--- src/rtl/keypad_event_queue.sv ---
// Debounces the active-low keypad vector and queues key-press codes behind a valid/ready FIFO.
// Optional macro KEYPAD_RELEASE_EVENT_EN also queues release events, flagged by key_release.
module keypad_event_queue #(
  parameter int DEBOUNCE_CYCLES = 4,
  parameter int FIFO_DEPTH      = 4
) (
  input  logic        clk_kb,
  input  logic        reset_n,
  input  logic [15:0] keys,
  input  logic        key_ready,
  output logic        key_valid,
  output logic [3:0]  key_code,
  output logic        key_release,
  output logic [15:0] key_state,
  output logic        any_pressed,
  output logic        overflow
);

  localparam int PTR_W = $clog2(FIFO_DEPTH);
  localparam int CNT_W = PTR_W + 1;
`ifdef KEYPAD_RELEASE_EVENT_EN
  localparam int ENTRY_W = 5;
`else
  localparam int ENTRY_W = 4;
`endif
  localparam logic [7:0]       DEB_LAST = 8'(DEBOUNCE_CYCLES - 1);
  localparam logic [CNT_W-1:0] FULL_CNT = CNT_W'(FIFO_DEPTH);

  logic [15:0]        r_keysQ;
  logic [15:0]        r_keyState;
  logic [7:0]         r_debCnt;
  logic [15:0]        r_pressPend;
  logic               r_overflow;
  logic [ENTRY_W-1:0] r_fifo [FIFO_DEPTH];
  logic [PTR_W-1:0]   r_wrPtr;
  logic [PTR_W-1:0]   r_rdPtr;
  logic [CNT_W-1:0]   r_count;

  logic               w_stateUpdate;
  logic [15:0]        w_newPress;
  logic [15:0]        w_pressClr;
  logic [3:0]         w_pressIdx;
  logic               w_overflowSet;
  logic               w_full;
  logic               w_push;
  logic               w_pop;
  logic [ENTRY_W-1:0] w_pushEntry;
  logic [ENTRY_W-1:0] w_headEntry;

`ifdef KEYPAD_RELEASE_EVENT_EN
  logic [15:0]        r_releasePend;
  logic [15:0]        w_newRelease;
  logic [15:0]        w_releaseClr;
  logic [3:0]         w_releaseIdx;
`endif

  function automatic logic [3:0] lowestIdx(input logic [15:0] v);
    lowestIdx = 4'd0;
    for (int i = 15; i >= 0; i--) begin
      if (v[i]) lowestIdx = 4'(i);
    end
  endfunction

  // Counter saturates at DEB_LAST so key_state keeps reloading while keys is stable.
  assign w_stateUpdate = (keys == r_keysQ) && (r_debCnt == DEB_LAST);

  always_ff @(posedge clk_kb or negedge reset_n) begin
    if (!reset_n) begin
      r_keysQ    <= 16'hFFFF;
      r_keyState <= 16'hFFFF;
      r_debCnt   <= 8'd0;
    end else begin
      r_keysQ <= keys;
      if (keys != r_keysQ) begin
        r_debCnt <= 8'd0;
      end else if (r_debCnt == DEB_LAST) begin
        r_keyState <= r_keysQ;
      end else begin
        r_debCnt <= r_debCnt + 8'd1;
      end
    end
  end

  assign w_newPress = w_stateUpdate ? (r_keyState & ~r_keysQ) : 16'h0000;
`ifdef KEYPAD_RELEASE_EVENT_EN
  assign w_newRelease  = w_stateUpdate ? (~r_keyState & r_keysQ) : 16'h0000;
  assign w_overflowSet = (|(r_pressPend & w_newPress)) || (|(r_releasePend & w_newRelease));
`else
  assign w_overflowSet = |(r_pressPend & w_newPress);
`endif

  // Full uses the registered count, so a pop in the same cycle cannot open a slot.
  assign w_full = (r_count == FULL_CNT);
  assign w_pop  = key_valid && key_ready;

  always_comb begin
    w_pressIdx  = lowestIdx(r_pressPend);
    w_pressClr  = 16'h0000;
    w_push      = 1'b0;
    w_pushEntry = '0;
`ifdef KEYPAD_RELEASE_EVENT_EN
    w_releaseIdx = lowestIdx(r_releasePend);
    w_releaseClr = 16'h0000;
`endif
    if (!w_full) begin
      if (r_pressPend != 16'h0000) begin
        w_push                 = 1'b1;
        w_pressClr[w_pressIdx] = 1'b1;
        w_pushEntry            = ENTRY_W'(w_pressIdx);
      end
`ifdef KEYPAD_RELEASE_EVENT_EN
      else if (r_releasePend != 16'h0000) begin
        w_push                     = 1'b1;
        w_releaseClr[w_releaseIdx] = 1'b1;
        w_pushEntry                = {1'b1, w_releaseIdx};
      end
`endif
    end
  end

  always_ff @(posedge clk_kb or negedge reset_n) begin
    if (!reset_n) begin
      r_pressPend <= 16'h0000;
      r_overflow  <= 1'b0;
`ifdef KEYPAD_RELEASE_EVENT_EN
      r_releasePend <= 16'h0000;
`endif
    end else begin
      r_pressPend <= (r_pressPend & ~w_pressClr) | w_newPress;
`ifdef KEYPAD_RELEASE_EVENT_EN
      r_releasePend <= (r_releasePend & ~w_releaseClr) | w_newRelease;
`endif
      if (w_overflowSet) r_overflow <= 1'b1;
    end
  end

  always_ff @(posedge clk_kb or negedge reset_n) begin
    if (!reset_n) begin
      r_wrPtr <= '0;
      r_rdPtr <= '0;
      r_count <= '0;
    end else begin
      if (w_push) r_wrPtr <= r_wrPtr + 1'b1;
      if (w_pop)  r_rdPtr <= r_rdPtr + 1'b1;
      r_count <= r_count + CNT_W'(w_push) - CNT_W'(w_pop);
    end
  end

  // Storage needs no reset: the head is masked to zero whenever the count is zero.
  always_ff @(posedge clk_kb) begin
    if (w_push) r_fifo[r_wrPtr] <= w_pushEntry;
  end

  assign w_headEntry = r_fifo[r_rdPtr];
  assign key_valid   = (r_count != '0);
  assign key_code    = key_valid ? w_headEntry[3:0] : 4'd0;
`ifdef KEYPAD_RELEASE_EVENT_EN
  assign key_release = key_valid && w_headEntry[4];
`else
  assign key_release = 1'b0;
`endif
  assign key_state   = r_keyState;
  assign any_pressed = (r_keyState != 16'hFFFF);
  assign overflow    = r_overflow;

endmodule

--- config.mk ---
export PLATFORM = asap7
export DESIGN_NAME = keypad_event_queue
export DESIGN_NICKNAME = d
export VERILOG_FILES = /design/src/rtl/keypad_event_queue.sv
export SDC_FILE = /design/constraint.sdc
export NUM_CORES = 1
export LEC_CHECK = 0
export BUFFER_PORTS_ARGS = -buffer_cell BUFx2_ASAP7_75t_R
export CAP_MARGIN = 20
export CORE_MARGIN = 3
export CORE_UTILIZATION = 35
export CORNER = WC
export CTS_CLUSTER_SIZE = 14
export DETAILED_ROUTE_END_ITERATION = 8
export PLACE_DENSITY = 0.58
export SETUP_SLACK_MARGIN = 2.0
export SLEW_MARGIN = 20
export SYNTH_ARGS = -nofsm -noshare
export SYNTH_HDL_FRONTEND = slang
export SYNTH_SLANG_ARGS = --single-unit
--- constraint.sdc ---
# times in ps, capacitances in fF
create_clock -name clk_kb -period 600 [get_ports clk_kb]
set_input_delay 0 -clock clk_kb [delete_from_list [all_inputs] [get_ports clk_kb]]
set_output_delay 0 -clock clk_kb [all_outputs]
set_load 3 [all_outputs]
* Word level (Yosys, flattened, before mapping)
Memory sizes are Yosys's and may differ from the RTL's. Cells that the tools add are included.
Operators by class: add/sub/neg operators 5, $mul 0, divide/modulo/power cells 0, $lt $le $gt $ge 2, equal/unequal tests 6, shift-type cells 0, muxes and demuxes 30, bitwise logic cells 7, reduce and logical (&&, ||, !) cells 7
Operators with widths (number):
- $mux 4 | 19
- $and 16x16->16 | 3
- $mux 16 | 3
- $not 16->16 | 2
- $eq 16x16->1 | 1
- $mux 8 | 2
- $ne 16x16->1 | 1
- $ne 16x16->1 const B | 1
- $or 16x16->16 | 1
- $reduce_bool 16->1 | 1
- $reduce_or 16->1 | 1
- $add 8x1->8 const B | 1
- $eq 8x2->1 const B | 1
- $lt 4x5->1 const B | 1
- $mux 1 | 5
- $add 2x1->2 const B | 2
- $demux 1 s4 | 1
- $ge 4x1->1 const B | 1
- $add 3x1->3 | 1
- $eq 3x3->1 const B | 1
- $logic_and 1x1->1 | 3
- $reduce_bool 3->1 | 1
- $sub 3x1->3 | 1
- $ne 2x1->1 const B | 1
- other kinds (2) | 2
Word-level totals: register bits 64, bits in latches 0, bits in writable memories 16, memory bits (read-only) 0, input port bits 19, word-level logic and storage cells 66, memories 1
Memories:
- r_fifo | depth 4, width 4, read ports 1, clocked after Yosys merged registers in 0, write ports 1, RTL line 34 | logic [ENTRY_W-1:0] r_fifo [FIFO_DEPTH];

* Logic depth before layout (Yosys ltp)
Gate-level depths: netlist of run 1.
word-level depth 25, depth in mapped cells 9

* Least setup slack after synthesis of run 1
OpenSTA, ideal clock, no wires.
path kind register to register, start register r_keysQ[15], end register r_pressPend[12], library setup time 33.0 ps, arrival time 442.4 ps, slack 124.6 ps, stages on the path, launching flop included 10, period minus slack after synthesis 475.4 ps, cell sequence DFFASRHQNx1 > XOR2x1 > AND4x1 > AND5x1 > AND3x1 > BUFx6f > AND2x4 > BUFx12f > AO32x1 > BUFx3
Between the ends: longest elaborated chain between the ends 4
Ends and longest elaborated chain:
- start: declaration | RTL line 29 | logic [15:0] r_keysQ;
- start signal: assignment | RTL line 73 | r_keysQ <= keys;
- $eq 16x16->1 | RTL line 65 | assign w_stateUpdate = (keys == r_keysQ) && (r_debCnt == DEB_LAST);
- $logic_and 1x1->1 | RTL line 65
- $mux 16 | RTL line 84 | assign w_newPress = w_stateUpdate ? (r_keyState & ~r_keysQ) : 16'h0000;
- $or 16x16->16 | RTL line 129 | r_pressPend <= (r_pressPend & ~w_pressClr) | w_newPress;
- end signal: assignment | RTL line 129
- end: declaration | RTL line 32 | logic [15:0] r_pressPend;
Every way passes these cells. A chain may end at the register's enable or synchronous reset.

* Final worst setup path of run 1
start register r_keysQ[8], end register r_pressPend[13]
The elaborated chain is that of the path after synthesis.

==> flow_metrics.py, run 1 <==
metrics = {
    "status": {
        "outcome": "finished, final reports clean",
    },
    "sta": {
        "grt_setup_unrepaired": "no",
        "fin_crit_sh": 0.866,
        "finClkSkew_ps": 7.63,
        "finalHoldViolCount": 0,
        "max_freq_mhz": 1920,
        "fin_ws_ps": 80.3,
        "finalCriticalPeriod_ps": 520,
        "worst_slew_margin_rel": 0.648,
        "setup-tns-final_ps": 0,
        "slew_violations": 0,
        "tightest_slew_ps": 113,
        "finalSetupViolations": 0,
    },
    "die": {
        "ios": 43,
        "die_w_um": 19.1,
        "die_y_um": 19.1,
        "dieArea_um2": 365,
        "start_util": 0.362,
        "fp-row-count": 47,
        "core_um2": 166,
    },
    "cells_and_area": {
        "layout_common_cells": "115 x BUFx2, 64 x DFFASRHQNx1, 64 x TIEHIx1, 61 x INVx1, 55 x NAND2x1",
        "layout-drive-gt1-share": 0.392,
        "syn_to_final_growth_pct": 24.1,
        "final_cell_area_um2": 74.5,
        "utilization": 0.450,
        "insertedDiodeCount": 0,
        "nets": 601,
        "fill_cells": 846,
        "layout.cells.most_common": "BUFx2",
    },
    "placement": {
        "post-dp-hpwl_mm": 1.02,
        "io_buffers": 41,
        "place_area_um2": 66.9,
        "finalWeightedCongestion": 0.559,
        "dp_slack_ps": 91.9,
    },
    "global_routing": {
        "overflow": 0,
        "grt_use_total": 0.0463,
        "grt_max_degree": 39,
        "grt_first_pass_wirelength_mm": 2.14,
        "grt_pass1_vias": 4079,
    },
    "setup_path": {
        "crit_fanout": 9,
        "critPathKind": "register to register",
        "r2r_cells": 8,
        "cp-start-kind": "register",
        "crit_required_ps": 664,
        "r2r-start": "r_keysQ[8]$_DFF_PN1_",
        "reg2reg_slack_ps": 80,
        "crit_arrival_ps": 584,
        "end_kind": "register",
        "reg2reg_to": "r_pressPend[13]$_DFF_PN0_",
    },
    "clock_tree": {
        "cts_setup_buffers": 0,
        "clk_pin_slew_ps": 41,
        "cts_tree": "done",
        "clock_sinks": 80,
        "clockRootBuffer": "BUFx4",
        "cts_made_buffers": 9,
        "clock_path_buffers": 2,
        "cts_max_level": 3,
        "clk_latency_ps": 96,
    },
    "detailed_routing": {
        "vias": 4375,
        "totalWireLength_mm": 1.37,
        "m2_length_um": 510,
        "ant_nets": 0,
        "drc": 0,
        "drt-wirelength-per-cell_um": 2.02,
        "firstDrtPassIters": 2,
        "dr_wl_m3_um": 686,
        "m4_length_um": 146,
        "routed_via_density": 6.43,
        "drtIter0Drc": 66,
    },
    "synthesis": {
        "synth_area_um2": 60.1,
        "synth_warnings": 1,
        "ys_top_cells_by_area": "DFFASRHQNx1 40%, NAND2x1 8.0%, DFFHQNx1 7.8%",
        "yosys.area.top_type": "DFFASRHQNx1",
        "yosysUniqueCellTypes": 39,
        "avgSynthCellArea_um2": 0.147,
        "synth_top_area_frac": 0.404,
        "postSynthCellCount": 409,
        "synth-seq-area-share": 0.482,
        "synth-seq-cells": 80,
    },
    "hold_path": {
        "hold_class": "primary input to asynchronous set/reset pin",
    },
    "power": {
        "p_leak_nw": 770,
        "power_density_nw_per_um2": 5490,
        "peakVddDrop_mv": 1.91,
    },
    "flow_run": {
        "maxCapViolCount": 0,
    },
}
power by group:
part | switching (mW) | internal [mW]
sequential | 0.0197 | 0.126
clock | 0.0461 | 0.0367
combinational | 0.0833 | 0.0963
registers in the layout (all words and copies together) (netlist names):
register and count:
r_keysQ 16, r_pressPend 16, r_debCnt 8, r_wrPtr 2, overflow 1, r_rdPtr 2
r_fifo 16, r_count 3, key_state 16
worst max-delay path: stages (launching register included):
cell and delay [ps]:
DFFASRHQNx1 117, XOR2x1 46, AND4x1 48, AND5x1 55, AND3x1 46, BUFx2 54, NAND2x1 47, OR3x1 58
OAI21x1 14
Yosys cell counts (all sizes together):
cell	number
OR2	1
NOR2	10
NAND3	1
OR5	1
XOR2	17
AO33	3
XNOR2	8
TIEHI	1
DFFASRHQN	64
AO31	2
OR4	5
OA211	11
OA31	1
NAND2	55
DFFHQN	16
AND2	14
OR3	14
OAI21	6
AO21	10
TIELO	1
BUF	22
AND4	13
FA	1
AND3	16
OA21	35
AO221	1
INV	61
AO32	10
OA33	4
OAI22	2
AO211	1
AND5	2
cell families (layout without fill, tap and decap cells):
logic type | count (synthesis) | in the layout | share of synthesized area
buffers and inverters | 83 | 197 | 0.0794
and+or+nand+nor | 132 | 132 | 0.200
adders and majority gates | 1 | 1 | 0.00340
xor gates and xnor gates | 25 | 25 | 0.0677
AOI/OAI and AO/OA | 86 | 86 | 0.166
DFF | 80 | 80 | 0.482
other | 2 | 65 | 0.00146
area by class of cell:
| type | instances | area (um^2) | area share |
|---|---|---|---|
| timing repair buffer | 120 | 9.07 | 0.122 |
| clock buffer | 12 | 1.40 | 0.0188 |
| inverter | 61 | 2.67 | 0.0358 |
| sequential | 80 | 28.9 | 0.388 |
| clock inverter | 4 | 0.612 | 0.00821 |
| multi-input combinational | 244 | 26.3 | 0.353 |
| tie | 65 | 2.84 | 0.0381 |
| tap | 94 | 2.74 | 0.0368 |
how the worst max path moves through the flow:
stage                                 to  cells past startpoint                  start  slack [ps]
2_1_floorplan  r_pressPend[12]$_DFF_PN0_                      9  r_keysQ[15]$_DFF_PN1_         125
3_3_place_gp    r_pressPend[7]$_DFF_PN0_                      8   r_keysQ[8]$_DFF_PN1_          97
3_5_place_dp    r_pressPend[7]$_DFF_PN0_                      8   r_keysQ[8]$_DFF_PN1_          92
4_1_cts         r_pressPend[7]$_DFF_PN0_                      8   r_keysQ[8]$_DFF_PN1_          83
5_1_grt         r_pressPend[7]$_DFF_PN0_                      8  r_keysQ[15]$_DFF_PN1_          68
6_report       r_pressPend[13]$_DFF_PN0_                      8   r_keysQ[8]$_DFF_PN1_          80
layer usage:
metal,track usage,vias up,part of all wire
M1,-,1638,-
M2,0.0938,2486,0.37
M3,0.0938,221,0.50
M4,0.0267,30,0.11
M5,0.0105,0,0.023
M6,0,0,0
M7,0,-,0
metrics by stage:
stage / instances / power, mW / hold WS, ps
CTS: 677 / 0.409 / 0.183
floorplan: 472 / 0.295 / -42.8
detailed placement: 589 / 0.322 / 10.2
global route: 680 / 0.426 / 0.179
finish: 680 / 0.409 / 4.51
global placement: 589 / 0.320 / 9.99
repair_timing:
item / CTS / global route
hold endpoints to repair: 60 / 1
setup endpoints to repair: 0 / 0
hold buffers: 72 / 1
No activity file was read; power rests on OpenSTA's default activity.
==> run 2: changes to the inputs <==
- CTS_CLUSTER_SIZE: 14 -> 28
- GPL_TIMING_DRIVEN: default -> 0
- MAX_ROUTING_LAYER: default -> M5
==> flow_metrics.py, run 2 (synthesized netlist as in run 1, its figures left out) <==
metrics = {
    "global_routing": {
        "grt_first_pass_wirelength_mm": 2.15,
        "grt_max_degree": 28,
        "grt_use_total": 0.0604,
        "grt_pass1_vias": 4055,
        "overflow": 0,
    },
    "flow_run": {
        "maxCapViolCount": 0,
    },
    "clock_tree": {
        "clk_latency_ps": 96,
        "clockRootBuffer": "BUFx4",
        "postCtsResizedCells": 0,
        "cts_made_buffers": 9,
        "clk_pin_slew_ps": 44,
        "cts_max_level": 3,
        "clock_sinks": 80,
        "cts_tree": "done",
        "clock_path_buffers": 2,
    },
    "sta": {
        "tightest_slew_ps": 194,
        "finalSetupViolations": 0,
        "worst_slew_margin_rel": 0.394,
        "slew_violations": 0,
        "finalHoldViolCount": 0,
        "fin_crit_sh": 0.896,
        "finClkSkew_ps": 8.31,
        "setup-tns-final_ps": 0,
        "max_freq_mhz": 1860,
        "finalCriticalPeriod_ps": 538,
        "grt_setup_unrepaired": "no",
    },
    "detailed_routing": {
        "ant_nets": 0,
        "totalWireLength_mm": 1.38,
        "drc": 0,
        "routed_via_density": 6.28,
        "drtIter0Drc": 87,
        "drt-wirelength-per-cell_um": 1.98,
        "vias": 4374,
        "firstDrtPassIters": 4,
    },
    "power": {
        "totalPowerFinal_mw": 0.406,
        "peakVddDrop_mv": 1.88,
        "p_leak_nw": 833,
        "power_density_nw_per_um2": 5300,
    },
    "status": {
        "outcome": "finished, final reports clean",
    },
    "setup_path": {
        "cp-start-kind": "register",
        "crit_required_ps": 667,
        "end_kind": "register",
        "crit_fanout": 10,
        "critPathKind": "register to register",
        "crit_arrival_ps": 605,
        "reg2reg_slack_ps": 62,
    },
    "die": {
        "core_um2": 166,
        "dieArea_um2": 365,
        "start_util": 0.362,
        "fp-row-count": 47,
        "die_w_um": 19.1,
        "die_y_um": 19.1,
        "ios": 43,
    },
    "cells_and_area": {
        "layout.cells.most_common": "BUFx2",
        "layout-drive-gt1-share": 0.410,
        "syn_to_final_growth_pct": 27.4,
        "fill_cells": 854,
        "layout_common_cells": "122 x BUFx2, 64 x DFFASRHQNx1, 64 x TIEHIx1, 61 x INVx1, 55 x NAND2x1",
        "insertedDiodeCount": 0,
        "nets": 618,
        "utilization": 0.461,
        "final_cell_area_um2": 76.5,
    },
    "placement": {
        "place_area_um2": 69.2,
        "io_buffers": 41,
        "post-dp-hpwl_mm": 1.03,
        "finalWeightedCongestion": 0.626,
    },
    "hold_path": {
        "hold_class": "primary input to register",
    },
}
[run 2: what timing repair did]
action	CTS	global route
endpoints found under the hold margin	67	3
setup endpoints to repair	0	0
hold buffers	69	3
setup buffers	0	0
[run 2: worst max-delay path: stages (launching register included)]
cell         delay [ps]
DFFASRHQNx1         130
XOR2x1               46
AND4x1               46
AND5x1               58
AND3x1               46
BUFx6f               35
AND2x4               45
BUFx12f              35
AO32x1               37
BUFx3                26
[run 2: final cells by class]
| class | instances | area (um^2) | area share |
|---|---|---|---|
| plain buffers | 22 | 2.10 | 0.0274 |
| clock buffers | 10 | 1.09 | 0.0143 |
| clock inverters | 6 | 1.01 | 0.0131 |
| inverters | 61 | 2.67 | 0.0349 |
| multi-input cells | 244 | 26.3 | 0.344 |
| flip-flops and latches | 80 | 28.9 | 0.378 |
| well taps | 94 | 2.74 | 0.0358 |
| tie cells | 65 | 2.84 | 0.0372 |
| repair buffers | 115 | 8.85 | 0.116 |
[run 2: path summary, 6_finish.rpt]
path / from / end / depth (start not counted)
setup / recovery: r_keysQ[15]$_DFF_PN1_ / r_pressPend[5]$_DFF_PN0_ / 9
hold / removal: keys[11] / r_keysQ[11]$_DFF_PN1_ / 5
setup reg to reg: r_keysQ[15]$_DFF_PN1_ / r_pressPend[5]$_DFF_PN0_ / 9
hold reg to reg: r_fifo[3][2]$_DFFE_PP_ / r_fifo[3][2]$_DFFE_PP_ / 2
max in group asynchronous: reset_n / key_state[4]$_DFFE_PN1P_ / 6
min in group asynchronous: reset_n / r_debCnt[7]$_DFFE_PN0P_ / 4
[run 2: per-stage QoR]
step	instances	setup WS, ps	hold slack [ps]
final	697	62.4	6.87
after global routing	697	49.8	0.245
after CTS	694	63.7	0.530
after detailed placement	609	74.8	10.1
after global placement	607	75.7	9.89
after floorplan	472	125	-42.8
[run 2: routing by layer]
| metal | vias up | track usage | routed length [um] |
|---|---|---|---|
| M5 | 0 | 0.0112 | 31 |
| M7 | - | - | 0 |
| M1 | 1673 | - | - |
| M2 | 2472 | 0.0921 | 501 |
| M6 | 0 | - | 0 |
| M3 | 197 | 0.0966 | 700 |
| M4 | 32 | 0.0250 | 147 |
[run 2: where the power goes]
part / leakage [nW] / internal, mW / total [mW] / switching (mW)
clock: 27.9 / 0.0306 / 0.0784 / 0.0478
combinational: 624 / 0.0972 / 0.182 / 0.0839
sequential: 181 / 0.126 / 0.146 / 0.0190
==> run 3: changes to the inputs <==
- CELL_PAD_IN_SITES_DETAIL_PLACEMENT: default -> 2
- CELL_PAD_IN_SITES_GLOBAL_PLACEMENT: default -> 2
- MAX_ROUTING_LAYER: M5 -> default
- PLACE_DENSITY: 0.58 -> 0.76
==> flow_metrics.py, run 3 (synthesized netlist as in run 1, its figures left out) <==
metrics = {
    "setup_path": {
        "cpMaxStageDelayCell": "DFFASRHQNx1",
        "crit_start": "r_keysQ[8]$_DFF_PN1_",
        "r2r_cells": 9,
        "crit_fanout": 10,
        "cp_slowest_stage_delay_ps": 128,
        "critPathKind": "register to register",
        "r2r-start": "r_keysQ[8]$_DFF_PN1_",
        "crit_arrival_ps": 616,
        "crit_required_ps": 667,
        "worstPathCellList": "XOR2x1 -> AND4x1 -> AND5x1 -> AND3x1 -> BUFx6f -> AND2x4 -> BUFx12f -> AO32x1 -> BUFx3",
        "reg2reg_to": "r_pressPend[14]$_DFF_PN0_",
        "reg2reg_slack_ps": 51,
        "end_kind": "register",
        "cp-start-kind": "register",
    },
    "hold_path": {
        "hold_path_depth": 5,
        "min_from": "keys[12]",
        "hold_class": "primary input to register",
        "hold_end": "r_keysQ[12]$_DFF_PN1_",
    },
    "detailed_routing": {
        "drtIter0Drc": 95,
        "routed_via_density": 6.63,
        "totalWireLength_mm": 1.81,
        "drt-wirelength-per-cell_um": 2.60,
        "vias": 4612,
        "ant_nets": 0,
        "firstDrtPassIters": 4,
        "drc": 0,
    },
    "placement": {
        "post-dp-hpwl_mm": 1.19,
        "io_buffers": 41,
        "dp_slack_ps": 75.0,
        "finalWeightedCongestion": 0.543,
    },
    "clock_tree": {
        "cts_max_level": 3,
        "cts_tree": "done",
        "postCtsResizedCells": 0,
        "cts_made_buffers": 9,
        "clock_sinks": 80,
        "clk_latency_ps": 97,
        "clockRootBuffer": "BUFx4",
        "clock_path_buffers": 2,
        "clk_pin_slew_ps": 41,
    },
    "die": {
        "core_um2": 166,
        "ios": 43,
        "die_y_um": 19.1,
        "fp-row-count": 47,
        "start_util": 0.362,
        "die_w_um": 19.1,
        "dieArea_um2": 365,
    },
    "flow_run": {
        "maxCapViolCount": 0,
    },
    "global_routing": {
        "grt_max_degree": 29,
        "grt_first_pass_wirelength_mm": 2.74,
        "grt_use_total": 0.0608,
        "grt_pass1_vias": 4533,
        "overflow": 0,
    },
    "sta": {
        "setup-tns-final_ps": 0,
        "finalHoldViolCount": 0,
        "worst_slew_margin_rel": 0.524,
        "slew_violations": 0,
        "tightest_slew_ps": 152,
        "fin_crit_sh": 0.915,
        "finalCriticalPeriod_ps": 549,
        "finClkSkew_ps": 7.74,
        "finalSetupViolations": 0,
        "grt_setup_unrepaired": "no",
        "max_freq_mhz": 1820,
        "fin_ws_ps": 51.0,
        "hold_slack_ps": 7.10,
    },
    "power": {
        "totalPowerFinal_mw": 0.418,
        "seqPwrFrac": 0.350,
        "power.switching_mw": 0.151,
        "peakVddDrop_mv": 1.68,
        "switching_share": 0.360,
        "internal_power_mw": 0.267,
        "power_density_nw_per_um2": 5480,
        "p_leak_nw": 839,
        "pwr-share-comb": 0.442,
        "clock_power_share": 0.208,
    },
    "cells_and_area": {
        "layout.cells.most_common": "BUFx2",
        "syn_to_final_growth_pct": 27.1,
        "register_area_um2": 28.9,
        "fill_cells": 1086,
        "layout_common_cells": "121 x BUFx2, 64 x DFFASRHQNx1, 64 x TIEHIx1, 61 x INVx1, 55 x NAND2x1",
        "multi_input_area_um2": 26.3,
        "nets": 617,
        "layout-drive-gt1-share": 0.409,
        "insertedDiodeCount": 0,
    },
    "status": {
        "outcome": "finished, final reports clean",
    },
}
run 3: area by class of cell:
| cell class | count | share of cell area |
|---|---|---|
| clock buffer | 13 | 0.0220 |
| clock inverter | 3 | 0.00325 |
| timing repair buffer | 114 | 0.116 |
| sequential | 80 | 0.379 |
| tap | 94 | 0.0359 |
| multi-input combinational | 244 | 0.344 |
| tie | 65 | 0.0372 |
| inverter | 61 | 0.0350 |
| buffer | 22 | 0.0275 |
run 3: what timing repair did:
action / CTS / global route
hold buffers: 70 / 1
endpoints found under the hold margin: 59 / 1
setup buffers: 0 / 0
setup endpoints to repair: 0 / 0
run 3: layer usage:
layer | global-route usage | share of wire | routed length [um] | up-vias
M3 | 0.136 | 0.54 | 976 | 201
M6 | 0 | 0 | 0 | 0
M1 | - | - | - | 1672
M5 | 0.0161 | 0.024 | 43 | 0
M4 | 0.0184 | 0.069 | 124 | 33
M2 | 0.121 | 0.37 | 666 | 2706
M7 | 0 | 0 | 0 | -
run 3: worst max path at each step:
stage	end	slack, ps	depth (start not counted)
finish	r_pressPend[14]$_DFF_PN0_	51	9
detailed placement	r_pressPend[8]$_DFF_PN0_	75	9
floorplan	r_pressPend[12]$_DFF_PN0_	125	9
global placement	r_pressPend[4]$_DFF_PN0_	76	9
global route	r_pressPend[8]$_DFF_PN0_	39	9
CTS	r_pressPend[8]$_DFF_PN0_	63	9
run 3: power groups by stage:
stage	Sequential (mW)	Clock (mW)	Combinational [mW]
4_1_cts	0.146	0.0872	0.186
2_1_floorplan	0.146	0	0.149
3_5_place_dp	0.150	0	0.179
6_report	0.146	0.0871	0.185
5_1_grt	0.148	0.0918	0.195
3_3_place_gp	0.149	0	0.175
run 3: stage by stage:
step / std cells / utilization / instance area [um^2]
3_3_place_gp: 607 / 0.413 / 68.6
2_1_floorplan: 472 / - / 62.8
6_report: 696 / 0.460 / 76.3
5_1_grt: 696 / 0.460 / 76.3
3_5_place_dp: 609 / 0.417 / 69.2
4_1_cts: 695 / 0.460 / 76.3
run 3: worst max-delay path: cells and delay by family, from the launching register on:
family | cells | cell delay, ps
flip-flops | 1 | 128
buffers and inverters | 3 | 100
XOR/XNOR | 1 | 51
AO/OA/AOI/OAI | 1 | 38
AND/OR/NAND/NOR | 4 | 198
